File: src/rtl/ysyx_22040931_lsu.sv
// ysyx_22040931_lsu -- load/store unit between execute and writeback.
//
// Accepts one execute bundle at a time (in_valid/in_ready handshake). Non-memory
// bundles pass straight to writeback one cycle later. Memory bundles issue one
// doubleword-aligned bus access (byte lanes selected by bus_wstrb for stores)
// and wait for bus_ack. For loads, the result is shifted, sign- or zero-extended
// and written back. Every bundle produces a single-cycle out_valid pulse.
//
// Ports:
//   clk, rst                      clock, asynchronous active-high reset
//   in_valid / in_ready           execute-side handshake
//   mem_ena_i, mem_wr_i           access enable, 1 = store / 0 = load
//   memwop_i, memrop_i            store / load size opcode
//   mem_addr_i, mem_data_i        byte address, store data
//   w_ena_i, w_addr_i, w_data_i   register writeback from execute
//   pc_i, instr_i                 pipeline tags
//   bus_req, bus_we, bus_addr,
//   bus_wdata, bus_wstrb          bus request, held stable until ack
//   bus_ack, bus_rdata            bus completion and read doubleword
//   out_valid, w_ena, w_addr,
//   w_data, pc_o, instr_o         writeback bundle
//   misalign_o                    misaligned-access pulse
//
// Optional feature: define YSYX_22040931_MISALIGN_TRAP_EN to trap misaligned
// accesses (no bus request, misalign_o pulse, writeback suppressed). Without it,
// misaligned accesses are issued and lanes past byte 7 are dropped.

module ysyx_22040931_lsu #(
    parameter int ADDR_W = 32
) (
    input  logic              clk,
    input  logic              rst,

    input  logic              in_valid,
    output logic              in_ready,
    input  logic              mem_ena_i,
    input  logic              mem_wr_i,
    input  logic [2:0]        memwop_i,
    input  logic [2:0]        memrop_i,
    input  logic [ADDR_W-1:0] mem_addr_i,
    input  logic [63:0]       mem_data_i,
    input  logic              w_ena_i,
    input  logic [4:0]        w_addr_i,
    input  logic [63:0]       w_data_i,
    input  logic [63:0]       pc_i,
    input  logic [31:0]       instr_i,

    output logic              bus_req,
    output logic              bus_we,
    output logic [ADDR_W-1:0] bus_addr,
    output logic [63:0]       bus_wdata,
    output logic [7:0]        bus_wstrb,
    input  logic              bus_ack,
    input  logic [63:0]       bus_rdata,

    output logic              out_valid,
    output logic              w_ena,
    output logic [4:0]        w_addr,
    output logic [63:0]       w_data,
    output logic [63:0]       pc_o,
    output logic [31:0]       instr_o,
    output logic              misalign_o
);

    typedef enum logic [1:0] {
        IDLE = 2'd0,
        WAIT = 2'd1,
        RESP = 2'd2
    } state_t;

    state_t state, state_nxt;

    logic              accept;
    logic              mis_in;
    logic              mis_q;

    logic              is_store_q;
    logic              is_load_q;
    logic [2:0]        memwop_q;
    logic [2:0]        memrop_q;
    logic [ADDR_W-1:0] addr_q;
    logic [63:0]       sdata_q;
    logic              w_ena_q;
    logic [4:0]        w_addr_q;
    logic [63:0]       w_data_q;
    logic [63:0]       pc_q;
    logic [31:0]       instr_q;

    // Align the selected bytes of the returned doubleword to bit 0 and extend.
    // rop 0 (no load) leaves the writeback value untouched.
    function automatic logic [63:0] load_ext(input logic [2:0]  rop,
                                             input logic [2:0]  off,
                                             input logic [63:0] rdata,
                                             input logic [63:0] dflt);
        logic [63:0] sh;
        sh = rdata >> {off, 3'b000};
        case (rop)
            3'd1:    load_ext = {{56{sh[7]}},  sh[7:0]};
            3'd2:    load_ext = {{48{sh[15]}}, sh[15:0]};
            3'd3:    load_ext = {{32{sh[31]}}, sh[31:0]};
            3'd4:    load_ext = sh;
            3'd5:    load_ext = {56'd0, sh[7:0]};
            3'd6:    load_ext = {48'd0, sh[15:0]};
            3'd7:    load_ext = {32'd0, sh[31:0]};
            default: load_ext = dflt;
        endcase
    endfunction

    assign accept = in_valid & in_ready;

`ifdef YSYX_22040931_MISALIGN_TRAP_EN
    logic misalign_q;

    // Natural alignment check on the incoming bundle, sized by whichever opcode
    // applies to the access direction.
    function automatic logic is_misaligned(input logic       wr,
                                           input logic [2:0] wop,
                                           input logic [2:0] rop,
                                           input logic [2:0] off);
        logic half, word, dword;
        half  = wr ? (wop == 3'd2) : (rop == 3'd2 || rop == 3'd6);
        word  = wr ? (wop == 3'd3) : (rop == 3'd3 || rop == 3'd7);
        dword = wr ? (wop == 3'd4) : (rop == 3'd4);
        is_misaligned = (half  && off[0]   != 1'b0)  ||
                        (word  && off[1:0] != 2'b00) ||
                        (dword && off      != 3'b000);
    endfunction

    assign mis_in = mem_ena_i & is_misaligned(mem_wr_i, memwop_i, memrop_i, mem_addr_i[2:0]);

    always_ff @(posedge clk or posedge rst) begin
        if (rst)
            misalign_q <= 1'b0;
        else if (accept)
            misalign_q <= mis_in;
    end

    assign mis_q      = misalign_q;
    assign misalign_o = misalign_q & (state == RESP);
`else
    assign mis_in     = 1'b0;
    assign mis_q      = 1'b0;
    assign misalign_o = 1'b0;
`endif

    // ---------------- FSM ----------------
    always_ff @(posedge clk or posedge rst) begin
        if (rst)
            state <= IDLE;
        else
            state <= state_nxt;
    end

    always_comb begin
        state_nxt = state;
        case (state)
            IDLE: if (accept) state_nxt = (mem_ena_i && !mis_in) ? WAIT : RESP;
            WAIT: if (bus_ack) state_nxt = RESP;
            RESP: state_nxt = IDLE;
            default: state_nxt = IDLE;
        endcase
    end

    // ---------------- bundle registers ----------------
    always_ff @(posedge clk or posedge rst) begin
        if (rst) begin
            is_store_q <= 1'b0;
            is_load_q  <= 1'b0;
            memwop_q   <= 3'd0;
            memrop_q   <= 3'd0;
            addr_q     <= '0;
            sdata_q    <= 64'd0;
            w_ena_q    <= 1'b0;
            w_addr_q   <= 5'd0;
            w_data_q   <= 64'd0;
            pc_q       <= 64'd0;
            instr_q    <= 32'd0;
        end else if (accept) begin
            is_store_q <= mem_ena_i & mem_wr_i;
            is_load_q  <= mem_ena_i & ~mem_wr_i;
            memwop_q   <= memwop_i;
            memrop_q   <= memrop_i;
            addr_q     <= mem_addr_i;
            sdata_q    <= mem_data_i;
            w_ena_q    <= w_ena_i;
            w_addr_q   <= w_addr_i;
            w_data_q   <= w_data_i;
            pc_q       <= pc_i;
            instr_q    <= instr_i;
        end else if (state == WAIT && bus_ack && is_load_q) begin
            // Read data is only valid with ack; capture it here and hold.
            w_data_q   <= load_ext(memrop_q, addr_q[2:0], bus_rdata, w_data_q);
        end
    end

    // ---------------- outputs ----------------
    assign in_ready  = (state == IDLE);
    assign out_valid = (state == RESP);

    assign bus_req   = (state == WAIT);
    assign bus_we    = (state == WAIT) & is_store_q;
    assign bus_addr  = {addr_q[ADDR_W-1:3], 3'b000};
    // Shifting in a fixed 64/8-bit width drops lanes beyond byte 7.
    assign bus_wdata = sdata_q << {addr_q[2:0], 3'b000};

    always_comb begin
        bus_wstrb = 8'h00;
        if (is_store_q) begin
            case (memwop_q)
                3'd1:    bus_wstrb = 8'h01 << addr_q[2:0];
                3'd2:    bus_wstrb = 8'h03 << addr_q[2:0];
                3'd3:    bus_wstrb = 8'h0F << addr_q[2:0];
                3'd4:    bus_wstrb = 8'hFF << addr_q[2:0];
                default: bus_wstrb = 8'h00;
            endcase
        end
    end

    // Stores and trapped accesses never write a register.
    assign w_ena   = w_ena_q & ~is_store_q & ~mis_q;
    assign w_addr  = w_addr_q;
    assign w_data  = w_data_q;
    assign pc_o    = pc_q;
    assign instr_o = instr_q;

endmodule
File: config.mk
export PLATFORM = asap7
export DESIGN_NAME = ysyx_22040931_lsu
export DESIGN_NICKNAME = d
export VERILOG_FILES = /design/src/rtl/ysyx_22040931_lsu.sv
export SDC_FILE = /design/constraint.sdc
export NUM_CORES = 1
export LEC_CHECK = 0
export BUFFER_PORTS_ARGS = -buffer_cell BUFx4_ASAP7_75t_R
export CORE_AREA = 1 1 24.1 24.3
export CORNER = TC
export CTS_CLUSTER_SIZE = 20
export DETAILED_ROUTE_END_ITERATION = 8
export DIE_AREA = 0 0 25.1 25.3
export PLACE_DENSITY_LB_ADDON = 0.05
export SETUP_SLACK_MARGIN = 10.0
export SKIP_LAST_GASP = 1
export SLEW_MARGIN = 40
export SYNTH_ARGS = -nofsm -noshare
export SYNTH_HDL_FRONTEND = slang
export SYNTH_SLANG_ARGS = --single-unit
export TNS_END_PERCENT = 30
File: constraint.sdc
# times in ps, capacitances in fF
create_clock -name clk -period 1228 [get_ports clk]
set_input_delay 245.6 -clock clk [delete_from_list [all_inputs] [get_ports clk]]
set_output_delay 245.6 -clock clk [all_outputs]
set_load 3 [all_outputs]
==> results.md, run 1 <==
- Status: finished clean
- Post-Place Cells: 2794
- Clock Pin Slew Worst Setup and Hold Paths: 19 ps
- Total setup buffers inserted after CTS: 0
- Die area: 635 um^2
- Seq pwr share: 29.0%
- Final Hold Fails: 0
- Fin crit period: 682 ps
- Die extent in x: 25.1 um
- Leak: 269 nW
- DRC: 0
- Sw frac: 38.4%
- CP Max Fanout: 68
- Syn-to-layout area delta: 33.2%
- CP startpoint kind: flip-flop
- Comb pwr share: 58.1%
- Largest net degree at the start of global routing: 194
- Count leader, synth: DFFASRHQNx1
- Net switching power: 541 uW
- Clk Latency, worst-skew pair: 89 ps
- Slew headroom: 46.5%
- H-tree lvl count: 1
- Cell count of the worst hold path: 1
- Final setup violation count: 0
- Post-synth top cells: 272 x DFFASRHQNx1, 267 x OA21x2, 263 x INVx1
- Core region area: 535 um^2
- Post-Syn Area: 247 um^2
- RSZ-0062 raised after global routing: no
- Final Cycle Share: 55.5%
- #FFs+latches synth: 272
- CTS Hold Buffers Added: 0
- Critical path type: reg -> out
- Vias per inst: 7.38
- Setup tns final: 0 ps
- DP HPWL: 6.07 mm
- Post-layout nets: 2995
- # fillers: 2968
- Number of global-route vias before repair: 19300
- CTS Sinks: 272
- Distinct cells, synth: 36
- Worst vdd rail ir drop: 1.36 mV
- HP Class: reg -> reg
- Layout Cells excl Fill: 2831
- Final Util: 61.5%
- Internal power: 868 uW
- Die H: 25.3 um
- # Max-Cap Violations: 0
- Root buffer cell: BUFx8
- Clock Skew: 8.36 ps
- CTS tree: built
- Largest area contributor in the netlist: DFFASRHQNx1
- Clock buffer depth: 3
- Diodes inserted: 0
- Synth Warn #: 1
- Power Dens Cells: 4280 mW/mm^2
- Main flop type after synthesis: DFFASRHQNx1
- DR WL/cell: 2.79 um
- Fmax: 1.47 GHz
- Number of placement rows: 86
- Critical Path End Type: output pin
- PortBufs: 608
- Critical Path RT: 982 ps
- Sequential cell area fraction in the yosys report: 41.7%
- Routed vias: 20900
- Max-slew violation count: 0
- Ports: 613
- Overall Global Routing Usage: 14.5%
- Post_cts resized: 0
- Area share of the largest cell type after synthesis: 41.7%
- Gp weighted congestion: 0.601
- CTS buffer count: 17
- GRT overflow: 0
- Multi-input logic area: 119 um^2
- Initial DRC Count: 402
- Synth Instances: 1892
- Clk pwr share: 12.9%
- Layout cell share with drive strength beyond 1: 50.8%
- Largest cells by area after synthesis: DFFASRHQNx1 42%, OA21x2 11%, OR2x2 6.6%, BUFx2 5.0%, INVx1 4.7%
- Worst slew pin tran: 171 ps
- Initial core utilization: 46.2%
- Synth async-reset ratio: 100%
- Avg Cell Area, Syn: 0.131 um^2
- Drt pass-1 iters: 4
- First-pass GRT wire length: 11.5 mm
- Routed Antenna Nets: 0
- DRT Wirelength: 7.89 mm
- CP Data Arrival Time: 436 ps
- Reg area: 103 um^2
- FF-to-FF path depth: 6
-- cells by family (layout without fill, tap and decap cells) --
family | after synthesis | after routing | share of synthesized area (%)
AO/OA/AOI/OAI | 636 | 636 | 28.9
adder cells (fa/ha/maj) | 1 | 1 | 0.0531
other | 2 | 276 | 0.0354
AND/OR/NAND/NOR | 538 | 538 | 19.2
buffers and inverters | 443 | 936 | 10.1
flip-flops | 272 | 272 | 41.7
-- metal layers --
| metal | global-route usage, % | share of wire, % | up-vias | routed length (um) |
|---|---|---|---|---|
| M1 | - | - | 7485 | - |
| M2 | 29.9 | 32 | 11300 | 2520 |
| M3 | 28.2 | 46 | 1688 | 3630 |
| M4 | 7.21 | 15 | 430 | 1150 |
| M5 | 6.24 | 7.5 | 6 | 589 |
| M6 | 0 | 0.013 | 0 | 1 |
| M7 | 0 | 0 | - | 0 |
-- flip-flops by register name, indices dropped and copies added, names as in the netlist, 2 cells and up --
register / count
addr_q: 32
instr_o: 32
memrop_q: 3
memwop_q: 3
pc_o: 64
sdata_q: 64
state: 2
w_addr: 5
w_data: 64
-- power groups by stage --
stage	clock, mW	sequential (mW)	combinational [mW]
6_report	0.181	0.409	0.819
3_3_place_gp	0	0.414	0.786
2_1_floorplan	0	0.411	0.562
4_1_cts	0.183	0.410	0.800
5_1_grt	0.191	0.413	0.848
3_5_place_dp	0	0.415	0.796
-- worst paths after layout --
kind	start	endpoint	slack [ps]
worst max register to register	addr_q[1]	w_data[52]	744
max in group asynchronous	rst	pc_o[55]	861
worst max-delay path	addr_q[0]	bus_wdata[56]	546
worst min-delay path	is_load_q	is_load_q	56
worst min register to register	is_load_q	is_load_q	56
min in group asynchronous	rst	pc_o[56]	169
-- worst max-delay path: stages, from the launching register on --
cell	delay, ps
DFFASRHQNx1	73
BUFx10	42
BUFx24	49
AO21x1	40
AO21x1	27
OR2x2	26
OA21x2	17
BUFx4	29
-- layout by cell type (no fill, tap or decap), types with 25 or more instances in the layout --
master,count
AND3x1,50
OR2x2,187
AO21x1,117
OAI21x1,46
INVx1,261
OAI22x1,25
OA21x2,267
BUFx4,609
OA222x2,32
OA211x2,80
NAND2x1,114
AND2x2,103
TIEHIx1,272
DFFASRHQNx1,272
NOR2x1,49
-- final cells by class --
class / instances / share of cell area, %
inverters: 265 / 3.55
well taps: 172 / 1.52
tie cells: 276 / 3.67
repair buffers: 650 / 22.2
clock buffers: 19 / 1.57
clock inverters: 2 / 0.0753
flip-flops and latches: 272 / 31.3
multi-input cells: 1175 / 36.1
-- metrics by stage --
step	hold slack, ps	instance area [um^2]	setup WS, ps	power, mW
after floorplan	54.8	259	231	0.973
after global placement	56.5	315	578	1.20
after detailed placement	56.9	318	571	1.21
after CTS	56.5	323	519	1.39
after global routing	57.3	329	555	1.45
final	55.8	329	546	1.41
Power figures use the tool's default switching activity.
==> run 2, diff against run 1 <==
- clock period: 1228 -> 686 ps (I/O delays scaled with it)
==> results.md, run 2 (synthesis gave the netlist of run 1 again) <==
- Ports: 613 (unchanged)
- Die area: 635 um^2 (unchanged)
- Hold wc startpoint: w_data[8]
- DR WL/cell: 2.80 um (+0.41%)
- Clk Latency, worst-skew pair: 93 ps (+4 ps)
- Hold EP: w_data[8]
- Hold_ws: 56.3 ps (+0.478 ps)
- # fillers: 3001 (+1.1%)
- Slew headroom: 38.5% (-7.9 points)
- PortBufs: 608 (unchanged)
- CP peak stage delay: 71 ps (about the same)
- Status: finished clean
- Most frequent cells in the layout: 609 x BUFx4, 272 x DFFASRHQNx1, 272 x TIEHIx1
- Layout cell share with drive strength beyond 1: 50.7% (-0.13 points)
- Reg2reg setup slack: 155 ps (-589 ps)
- Number of placement rows: 86 (unchanged)
- CTS Hold Buffers Added: 0 (unchanged)
- Drt pass-1 iters: 4 (unchanged)
- GRT busiest layer: M2
- Critical Path End Type: output pin
- Diodes inserted: 0 (unchanged)
- CTS Sinks: 272 (unchanged)
- Worst path slowest cell: DFFASRHQNx1
- Gp weighted congestion: 0.613 (+2.0%)
- CP Launch Point: addr_q[0]
- Fmax: 1.60 GHz
- FF-to-FF path depth: 8 (+2)
- Critical path type: reg -> out
- M2 usage: 29.6% (-0.24 points)
- DRC: 0 (unchanged)
- Syn-to-layout area delta: 32.0%
- Number of global-route vias before repair: 19000 (-1.4%)
- Root buffer cell: BUFx8
- Clock Pin Slew Worst Setup and Hold Paths: 16 ps (-3 ps)
- Final Cycle Share: 91.1%
- Worst slew pin tran: 197 ps (+25.4 ps)
- Routed vias: 21100 (+0.97%)
- CP startpoint kind: flip-flop
- Post_cts resized: 0 (unchanged)
- RSZ-0062 raised after global routing: no
- Overall Global Routing Usage: 14.3% (-0.17 points)
- Reg area: 103 um^2 (unchanged)
- Worst vdd rail ir drop: 2.36 mV (+74%)
- Most common cell after layout, fill and taps aside: BUFx4
- Critical Path, Cell by Cell: BUFx10 -> BUFx24 -> BUFx24 -> AND2x2 -> AO21x1 -> NOR2x1 -> AO21x1 -> OR2x2 -> OA21x2 -> BUFx4
- Final Hold Fails: 0 (unchanged)
- FF-to-FF Start: addr_q[2]
- Leak: 262 nW (-2.4%)
- Clock buffer depth: 3 (unchanged)
- Die H: 25.3 um (unchanged)
- DP Area: 317 um^2 (-0.26%)
- Fin area: 326 um^2 (-0.90%)
- First-pass GRT wire length: 11.4 mm (-0.77%)
- Initial DRC Count: 523 (+30%)
- Fin crit period: 625 ps
- Initial core utilization: 46.2% (unchanged)
- GR Layer Usage M4: 7.55% (+0.34 points)
- Clock Skew: 11.7 ps (+3.33 ps)
- Power Dens Cells: 7780 mW/mm^2 (+82%)
- Max-slew violation count: 0 (unchanged)
- Layout Cells excl Fill: 2822 (-0.32%)
- Post-layout nets: 2983 (-0.40%)
- Core region area: 535 um^2 (unchanged)
- # Max-Cap Violations: 0 (unchanged)
- DRT Wirelength: 7.89 mm (about the same)
- Vias per inst: 7.47 (+1.3%)
- Post-route total power: 2.54 mW (+80%)
- Multi-input logic area: 119 um^2 (unchanged)
- CTS tree: built
- CP Data Arrival Time: 488 ps (+51 ps)
- Final setup violation count: 0 (unchanged)
- CTS buffer count: 18 (+1)
- H-tree lvl count: 1 (unchanged)
- Die extent in x: 25.1 um (unchanged)
- Routed Antenna Nets: 0 (unchanged)
- Setup tns final: 0 ps (unchanged)
- Largest net degree at the start of global routing: 194 (unchanged)
- Cell count of the worst hold path: 1 (unchanged)
- Post-Place Cells: 2790 (-0.14%)
- HP Class: reg -> reg
- Total setup buffers inserted after CTS: 0 (unchanged)
- Crit Reg-Reg Endpoint: w_data[38]
- GRT overflow: 0 (unchanged)
- Critical Path RT: 549 ps (-434 ps)
- GR M3 Demand/Resource: 27.7% (-0.52 points)
- DP HPWL: 6.02 mm (-0.76%)
- CP Max Fanout: 74 (+8.8%)
==> run 2: worst max path at each step <==
| stage | cells past startpoint | to | slack (ps) |
|---|---|---|---|
| floorplan | 1 | addr_q[0] | 181 |
| global placement | 6 | w_data[63] | 193 |
| detailed placement | 8 | bus_wdata[61] | 200 |
| CTS | 8 | bus_wdata[59] | 104 |
| global route | 10 | bus_wdata[61] | 43 |
| finish | 10 | bus_wdata[59] | 61 |
==> run 2: per-layer routing <==
metal,vias to the layer above,wire length (um)
M7,-,0
M5,2,548
M4,411,1130
M1,7464,-
M3,1630,3630
M6,0,0
M2,11600,2590
==> run 2: power by group <==
| group | switching [mW] | internal [mW] |
|---|---|---|
| combinational | 0.718 | 0.727 |
| sequential | 0.0829 | 0.651 |
| clock | 0.175 | 0.183 |
==> run 2: worst max-delay path: cells and delay by family (launching register included) <==
family | cells | cell delay [ps]
compound gates | 3 | 77
buf+inv | 4 | 157
flops | 1 | 71
simple gates | 3 | 62
==> run 2: final cells by class <==
class / count / share of cell area (%)
clock inverter: 4 / 0.286
clock buffer: 21 / 1.78
sequential: 272 / 31.6
inverter: 265 / 3.61
tie: 276 / 3.70
timing repair buffer: 637 / 21.0
multi-input combinational: 1175 / 36.5
tap: 172 / 1.54
==> run 2: metrics by stage <==
step | setup WS [ps] | utilization, %
floorplan | 181 | -
global placement | 193 | 58.9
detailed placement | 200 | 59.2
CTS | 104 | 60.5
global route | 43.2 | 61.0
finish | 61.0 | 61.0
==> run 3, diff against run 2 <==
- CORE_AREA: 1 1 24.1 24.3 -> 1 1 22.5 22.7
- CTS_BUF_LIST: default -> BUFx8_ASAP7_75t_R
- DIE_AREA: 0 0 25.1 25.3 -> 0 0 23.5 23.7
- RECOVER_POWER: default -> 100
==> results.md, run 3 (synthesis gave the netlist of run 1 again) <==
- CTS buffer count: 35 (+17)
- PortBufs: 608 (unchanged)
- Clock Skew: 6.59 ps (-5.10 ps)
- First-pass GRT wire length: 11.1 mm (-2.2%)
- Clk Latency, worst-skew pair: 86 ps (-7 ps)
- Violated checks: max-capacitance violations, max-slew violations
- CP Max Fanout: 67 (-9.5%)
- Status: complete, but fails checks
- Die H: 23.7 um (-6.3%)
- Net switching power: 973 uW (-0.25%)
- HP Class: reg -> reg
- GRT overflow: 0 (unchanged)
- Die area: 557 um^2 (-12%)
- RSZ-0062 raised after global routing: no
- Fmax: 1.52 GHz (-4.8%)
- Clock buffer depth: 3 (unchanged)
- Final Hold Fails: 0 (unchanged)
- CP startpoint kind: input pin
- CTS tree: built
- Critical path type: in -> async
- Number of placement rows: 80 (-7.0%)
- Worst path slowest cell: INVx1
- H-tree lvl count: 2 (+1)
- CP peak stage delay: 184 ps (+112 ps)
- Critical Path End Type: async pin
- Diodes inserted: 0 (unchanged)
- CTS Sinks: 272 (unchanged)
- Comb pwr share: 55.3% (-1.7 points)
- DRT Wirelength: 7.64 mm (-3.2%)
- Hold_ws: 56.7 ps (+0.470 ps)
- Fin crit period: 656 ps (+31.2 ps)
- Syn-to-layout area delta: 31.7%
- Ports: 613 (unchanged)
- CP bufs+invs: 5 (+1)
- Max-slew violation count: 99 (+99)
- Gp weighted congestion: 0.608 (-0.80%)
- Leak: 259 nW (-1.2%)
- Routed Antenna Nets: 0 (unchanged)
- Total setup buffers inserted after CTS: 0 (unchanged)
- Sw frac: 37.9% (-0.57 points)
- Clock Pin Slew Worst Setup and Hold Paths: 16 ps (about the same)
- Vias per inst: 7.36 (-1.6%)
- Die extent in x: 23.5 um (-6.4%)
- Final Util: 70.3% (+9.4 points)
- Worst slew pin tran: 452 ps (+255 ps)
- Setup tns final: 0 ps (unchanged)
- Initial DRC Count: 659 (+26%)
- Internal power: 1.60 mW (+2.2%)
- Overall Global Routing Usage: 16.0% (+1.6 points)
- Post_cts resized: 0 (unchanged)
- Final Cycle Share: 95.7% (+4.6 points)
- Largest net degree at the start of global routing: 194 (unchanged)
- Critical Path, Cell by Cell: BUFx4 -> INVx1 -> BUFx2 -> BUFx2 -> BUFx4
- DRC: 0 (unchanged)
- Drt pass-1 iters: 4 (unchanged)
- Routed vias: 21000 (-0.54%)
- Layout cell share with drive strength beyond 1: 50.9% (+0.25 points)
- Most common cell after layout, fill and taps aside: BUFx4
- Number of global-route vias before repair: 19100 (+0.76%)
- Worst vdd rail ir drop: 4.91 mV (+110%)
- DP Area: 316 um^2 (-0.46%)
- Slew headroom: -41.2% (-80 points)
- Top Family by Delay on Critical Path: buffers and inverters
- CP Data Arrival Time: 763 ps (+275 ps)
- Final setup violation count: 0 (unchanged)
- # fillers: 2545 (-15%)
- Post-layout nets: 3003 (+0.67%)
- Seq pwr share: 28.7% (-0.2 points)
- Critical Path RT: 793 ps (+244 ps)
- Initial core utilization: 53.4% (+7.2 points)
- DP HPWL: 5.79 mm (-3.8%)
- Core region area: 463 um^2 (-14%)
- DR WL/cell: 2.68 um (-4.2%)
- Most frequent cells in the layout: 609 x BUFx4, 274 x INVx1, 272 x DFFASRHQNx1, 272 x TIEHIx1, 267 x OA21x2
- # Max-Cap Violations: 1 (+1)
- Power Dens Cells: 7890 mW/mm^2 (+1.5%)
- Root buffer cell: BUFx8
- Clk pwr share: 16.0% (+1.9 points)
- CTS Hold Buffers Added: 0 (unchanged)
- Fin area: 326 um^2 (-0.23%)
run 3: cell types whose count changed in the layout (fill, tap and decap cells not counted), moves of 2 or more:
| cell | change |
|---|---|
| BUFx10 | -4 |
| BUFx16f | -22 |
| BUFx2 | +18 |
| BUFx6f | -5 |
| BUFx8 | +42 |
| INVx1 | +14 |
| INVx3 | +2 |
run 3: cell type report:
| class | instances | area (um^2) | share of cell area (%) |
|---|---|---|---|
| repair buffers | 640 | 66.2 | 20.3 |
| well taps | 160 | 4.67 | 1.43 |
| flip-flops and latches | 272 | 103 | 31.7 |
| clock inverters | 19 | 1.15 | 0.354 |
| clock buffers | 45 | 7.87 | 2.42 |
| inverters | 265 | 11.6 | 3.56 |
| tie cells | 276 | 12.1 | 3.71 |
| multi-input cells | 1175 | 119 | 36.5 |
run 3: power by group through the flow:
| stage | Clock, mW | Combinational [mW] | Sequential (mW) |
|---|---|---|---|
| 2_1_floorplan | 0 | 1.01 | 0.732 |
| 3_3_place_gp | 0 | 1.39 | 0.745 |
| 3_5_place_dp | 0 | 1.40 | 0.747 |
| 4_1_cts | 0.411 | 1.41 | 0.738 |
| 5_1_grt | 0.428 | 1.47 | 0.745 |
| 6_report | 0.410 | 1.42 | 0.738 |
run 3: worst reg2reg max path: stages (launching register included):
cell and delay [ps]:
DFFASRHQNx1 81, AND3x1 43, BUFx2 69, BUFx2 143, BUFx24 97, OR5x2 116, OA222x2 65
run 3: worst paths after layout:
check                      cells past startpoint  slack (ps)       endpoint       from
max                                            5          30     addr_q[12]        rst
min reg2reg                                    1          57      is_load_q  is_load_q
min                                            1          57      is_load_q  is_load_q
max reg2reg                                    6          50     w_data[63]   state[1]
min in group asynchronous                      2         175       pc_o[11]        rst
max in group clk                               9          31  bus_wdata[55]  addr_q[1]
run 3: through the flow:
step,total power [mW],cells,setup WS [ps]
4_1_cts,2.56,2840,101
3_5_place_dp,2.15,2776,194
3_3_place_gp,2.14,2774,197
2_1_floorplan,1.74,2166,181
5_1_grt,2.65,2852,7.80
6_report,2.57,2852,29.8
run 3: routing by layer:
layer	wire length (um)	vias up	track usage, %
M1	-	7526	-
M2	2220	11200	32.2
M3	3570	1787	31.0
M4	1200	449	8.22
M5	653	4	7.80
M6	0	0	0
M7	0	-	0
